### src/rtl/vending_fsm_multi.sv
// vending_fsm_multi: coin credit, drink vend and change controller (coins/keypad in; total_coin, avail_mask, vend_*, change_*, coin_reject, sel_error, busy out)
module vending_fsm_multi #(
  parameter int NUM_DRINKS = 4,
  parameter int CREDIT_W = 8,
  parameter int MAX_CREDIT = 200,
  parameter logic [NUM_DRINKS*CREDIT_W-1:0] PRICES = {8'd40, 8'd30, 8'd25, 8'd15},
  localparam int SW = $clog2(NUM_DRINKS)
) (
  input  logic                  clk,
  input  logic                  reset,
  input  logic                  coin_valid,
  input  logic [7:0]            coin_value,
  input  logic                  sel_valid,
  input  logic [SW-1:0]         drink_sel,
  input  logic                  cancel,
  output logic [CREDIT_W-1:0]   total_coin,
  output logic [NUM_DRINKS-1:0] avail_mask,
  output logic                  coin_reject,
  output logic                  sel_error,
  output logic                  vend_valid,
  output logic [SW-1:0]         vend_drink,
  output logic                  change_valid,
  output logic [7:0]            change_coin,
  output logic                  busy
);
  typedef enum logic [1:0] {COLLECT, VEND, CHANGE} state_t;
  state_t state, state_n;
  logic [CREDIT_W-1:0] total_n, price;
  logic [CREDIT_W:0] sum;
  logic [7:0] den, change_coin_n;
  logic [SW-1:0] idx, vend_drink_n;
  logic sel_ok, coin_ok, coin_reject_n, sel_error_n, vend_valid_n, change_valid_n;
  assign sel_ok = 32'(drink_sel) < NUM_DRINKS;
  assign idx = sel_ok ? drink_sel : '0;
  assign price = PRICES[32'(idx)*CREDIT_W +: CREDIT_W];
  assign sum = {1'b0, total_coin} + (CREDIT_W+1)'(coin_value);
  assign coin_ok = coin_value inside {8'd1, 8'd5, 8'd10, 8'd50} && sum <= (CREDIT_W+1)'(MAX_CREDIT);
  assign den = total_coin >= CREDIT_W'(50) ? 8'd50 : total_coin >= CREDIT_W'(10) ? 8'd10 :
               total_coin >= CREDIT_W'(5) ? 8'd5 : 8'd1;
  assign busy = state != COLLECT;
  for (genvar i = 0; i < NUM_DRINKS; i++)
    assign avail_mask[i] = state == COLLECT && PRICES[i*CREDIT_W +: CREDIT_W] <= total_coin;
  always_comb begin
    state_n = state;
    total_n = total_coin;
    coin_reject_n = 1'b0;
    sel_error_n = 1'b0;
    vend_valid_n = 1'b0;
    vend_drink_n = '0;
    change_valid_n = 1'b0;
    change_coin_n = '0;
    case (state)
      COLLECT:
        if (cancel) begin
          coin_reject_n = coin_valid;
          state_n = total_coin != '0 ? CHANGE : COLLECT;
        end else if (sel_valid) begin
          coin_reject_n = coin_valid;
          if (sel_ok && price <= total_coin) begin
            state_n = VEND;
            vend_valid_n = 1'b1;
            vend_drink_n = drink_sel;
            total_n = total_coin - price;
          end else sel_error_n = 1'b1;
        end else if (coin_valid) begin
          coin_reject_n = !coin_ok;
          total_n = coin_ok ? sum[CREDIT_W-1:0] : total_coin;
        end
      VEND: begin
        coin_reject_n = coin_valid;
        state_n = total_coin != '0 ? CHANGE : COLLECT;
      end
      CHANGE: begin
        coin_reject_n = coin_valid;
        state_n = total_coin == '0 ? COLLECT : CHANGE;
        change_valid_n = total_coin != '0;
        change_coin_n = total_coin != '0 ? den : 8'd0;
        total_n = total_coin != '0 ? total_coin - CREDIT_W'(den) : total_coin;
      end
      default: state_n = COLLECT;
    endcase
  end
  always_ff @(posedge clk) begin
    if (reset) begin
      state <= COLLECT;
      total_coin <= '0;
      coin_reject <= 1'b0;
      sel_error <= 1'b0;
      vend_valid <= 1'b0;
      vend_drink <= '0;
      change_valid <= 1'b0;
      change_coin <= '0;
    end else begin
      state <= state_n;
      total_coin <= total_n;
      coin_reject <= coin_reject_n;
      sel_error <= sel_error_n;
      vend_valid <= vend_valid_n;
      vend_drink <= vend_drink_n;
      change_valid <= change_valid_n;
      change_coin <= change_coin_n;
    end
  end
endmodule

### config.mk
export PLATFORM = asap7
export DESIGN_NAME = vending_fsm_multi
export DESIGN_NICKNAME = d
export VERILOG_FILES = /design/src/rtl/vending_fsm_multi.sv
export SDC_FILE = /design/constraint.sdc
export NUM_CORES = 1
export LEC_CHECK = 0
export ABC_CLOCK_PERIOD_IN_PS = 450
export BUFFER_PORTS_ARGS = -buffer_cell BUFx2_ASAP7_75t_R
export CAP_MARGIN = 5
export CORE_UTILIZATION = 50
export CORNER = BC
export DETAILED_ROUTE_END_ITERATION = 8
export GPL_TIMING_DRIVEN = 0
export PLACE_DENSITY = 0.82
export SYNTH_ARGS = -nofsm -noshare
export SYNTH_HDL_FRONTEND = slang
export SYNTH_SLANG_ARGS = --single-unit
### constraint.sdc
# times in ps, capacitances in fF
create_clock -name clk -period 450 [get_ports clk]
set_input_delay 0 -clock clk [delete_from_list [all_inputs] [get_ports clk]]
set_output_delay 0 -clock clk [all_outputs]
set_load 5 [all_outputs]
==> flow_summary.yaml <==
placement:
  dp_cells: 395
  place_area_um2: 40.6
  gp_congestion: 0.559
  hpwl_um: 623
  io_buffers: 34
hold_path:
  hold_class: "in2reg"
global_routing:
  grt_pass1_wl_um: 1240
  grt_pass1_vias: 2654
  grtUsageTotal_pct: 8.54
  grt_overflow: 0
  grt_start_max_net_pins: 12
setup_path:
  critPathArrivalTime_ps: 439
  crit_start: "total_coin[5]"
  cp.required_ps: 488
  cp_max_fo: 10
  r2r_cells: 14
  reg2reg_slack_ps: 49
  timing.rr.start: "total_coin[5]"
  endpoint: "total_coin[6]"
  startpoint_type: "flop"
  endpoint_kind: "flop"
  rr_endpoint: "total_coin[6]"
  crit_type: "reg2reg"
sta:
  fin_crit_sh_pct: 89.1
  tightest_slew_ps: 92.0
  report.final.slew_viol_count: 0
  finalSetupViolations: 0
  fmax_mhz: 2490
  skew_ps: 3.50
  rsz0062_at_grt: "false"
  finalSetupTns_ps: 0
  slew_headroom_pct: 71.2
  hold_viol: 0
  finalCriticalPeriod_ps: 401
synthesis:
  ys_seq_area_share_pct: 16.9
  syn_area_um2: 36.3
  synth_area_leader_cell: "DFFHQNx1"
  synth_ff_type: "DFFHQNx1"
  synthTopCellsByArea: "DFFHQNx1 17%, AND2x2 5.8%, AO21x1 5.1%"
  yosys_warnings: 1
  syn_avg_cell_area_um2: 0.122
  synthesis.instances: 298
  synth_top_area_share_pct: 16.9
  synth-seq-cells: 21
  synth_cell_type_count: 53
  ys_async_sr_fraction_pct: 0
cts:
  clock_latency_ps: 36
  cts_htree_levels: 1
  clkTransAtPathRegs_ps: 29
  clock_path_buffers: 2
  cts_tree: "built"
  cts.sinks: 21
  numCtsBuffers: 3
  root_buffer: "BUFx2"
  postCtsSetupBuffers: 0
detailed_routing:
  drc: 0
  via_per_inst: 7.14
  drtIter0Drc: 81
  via_count: 2941
  post_drt_wl_per_cell_um: 1.88
  detail-route-antenna-nets: 0
  drt_first_pass_iters: 4
  wl_um: 773
power:
  p_seq_share_pct: 13.2
  switchingPower_w: 0.000490
  vdd_drop_max_uv: 4160
  swShare_pct: 49.7
  clock_power_share_pct: 3.6
  finalPower_w: 0.000986
  pwr-share-comb_pct: 83.3
  p_leak_nw: 28.3
  p_int_w: 0.000496
  p_per_area_mw_per_mm2: 23600
die:
  fp.dieH_um: 10.5
  fp.dieArea_um2: 111
  rows: 31
  core_region_area_um2: 71.0
  initial_utilization_pct: 51.1
  io_pins: 42
  die_x_um: 10.5
finish:
  fin_cells: 412
  fin_area_um2: 41.9
  n_antenna_cell: 0
  area_growth_syn_to_layout_pct: 15.3
  multi_input_area_um2: 25.2
  register_area_um2: 6.12
  nFillCells: 392
  drive_above_1_share_pct: 48.0
  nNetsFinal: 371
run_status:
  status: "complete, no violations"
job:
  drv_cap: 0
per-layer routing:
layer | track usage (%) | wire length (um)
M2 | 20.2 | 286
M3 | 17.4 | 391
M4 | 2.46 | 80
M5 | 1.03 | 15
M6 | 0 | 0
M7 | 0 | 0
what timing repair did:
action,4_1_cts,5_1_grt
endpoints found under the hold margin,9,0
hold buffers,13,0
resized for setup,0,0
Yosys cell counts (4+ instances only):
cell type and instances:
FAx1 5, DFFHQNx1 21, XOR2x2 4, OR3x1 9
AND2x2 24, OA21x2 12, NAND2x1 18, XNOR2x2 11
AOI221x1 6, AOI21x1 8, AO221x1 4, BUFx2 7
AO21x1 21, AND4x1 6, NOR2x1 8, AND3x1 16
BUFx6f 5, OR4x1 13, OAI21x1 5, INVx1 27
OA211x2 12
worst min-delay path by stage:
stage	start	end	slack, ps	depth (start not counted)
floorplan	reset	total_coin[1]	-5	1
global placement	reset	total_coin[7]	14	2
detailed placement	reset	total_coin[1]	14	2
CTS	drink_sel[1]	vend_drink[1]	5	4
global route	drink_sel[0]	vend_drink[0]	5	4
finish	drink_sel[1]	vend_drink[1]	5	4
power groups by stage:
stage / Sequential (W) / Clock [W] / Combinational, W
3_3_place_gp: 0.000133 / 0 / 0.000804
5_1_grt: 0.000131 / 0.0000371 / 0.000847
6_report: 0.000130 / 0.0000351 / 0.000821
2_1_floorplan: 0.000131 / 0 / 0.000712
3_5_place_dp: 0.000134 / 0 / 0.000811
4_1_cts: 0.000130 / 0.0000351 / 0.000817
metrics by stage:
stage                     util (%)  worst slack (ps)  hold WS [ps]
after floorplan                  -              71.0         -4.74
after global placement        57.2              50.8          14.0
after detailed placement      57.2              47.6          13.7
after CTS                     59.0              52.7          5.12
after global routing          59.0              38.3          5.09
final                         59.0              49.0          4.98
critical path: stages (launching register included):
cell	delay [ps]
DFFHQNx1	58
BUFx2	31
AND3x1	30
AND2x2	28
OAI21x1	17
OA21x2	24
FAx1	37
FAx1	35
AO21x1	21
AO22x1	18
AO21x1	24
NAND2x1	13
OAI22x1	11
OR4x1	26
OA211x2	26
area by class of cell:
cell class	instances	area share [%]
Buffer	22	6.51
Clock buffer	4	0.697
Inverter	38	5.36
Multi-Input combinational cell	216	60.1
Sequential cell	21	14.6
Tap cell	62	4.32
Tie cell	2	0.209
Timing Repair Buffer	47	8.19
registers in the layout (all words and copies together), names as in the netlist:
name	flops
change_coin	5
change_valid	1
coin_reject	1
sel_error	1
state	2
total_coin	8
vend_drink	2
vend_valid	1
kinds of logic after synthesis:
family,share of synthesized area [%]
adder cells (fa/ha/maj),3.54
other,0.121
AO/OA/AOI/OAI,31.5
flip-flops,16.9
AND/OR/NAND/NOR,26.6
XOR/XNOR,7.59
buffers and inverters,13.7
cell usage in the layout (no fill, tap or decap), types with 3 or more instances in the layout:
master	synthesis	layout
BUFx4f	3	3
AOI221x1	6	6
NAND2x1	18	18
XNOR2x2	11	11
INVx2	3	3
AO22x1	3	3
INVx1	27	27
AND4x1	6	6
AO21x1	21	21
NOR2x1	8	8
BUFx3	3	3
AO221x1	4	4
AO31x2	3	3
OR4x1	13	13
XOR2x2	4	4
AND3x1	16	16
FAx1	5	5
OR3x1	9	9
DFFHQNx1	21	21
AO211x2	3	3
OAI21x1	5	5
BUFx6f	5	5
AND2x2	24	24
AOI21x1	8	8
OA211x2	12	12
BUFx2	7	58
OA21x2	12	12
No activity file was read; power rests on OpenSTA's default activity.
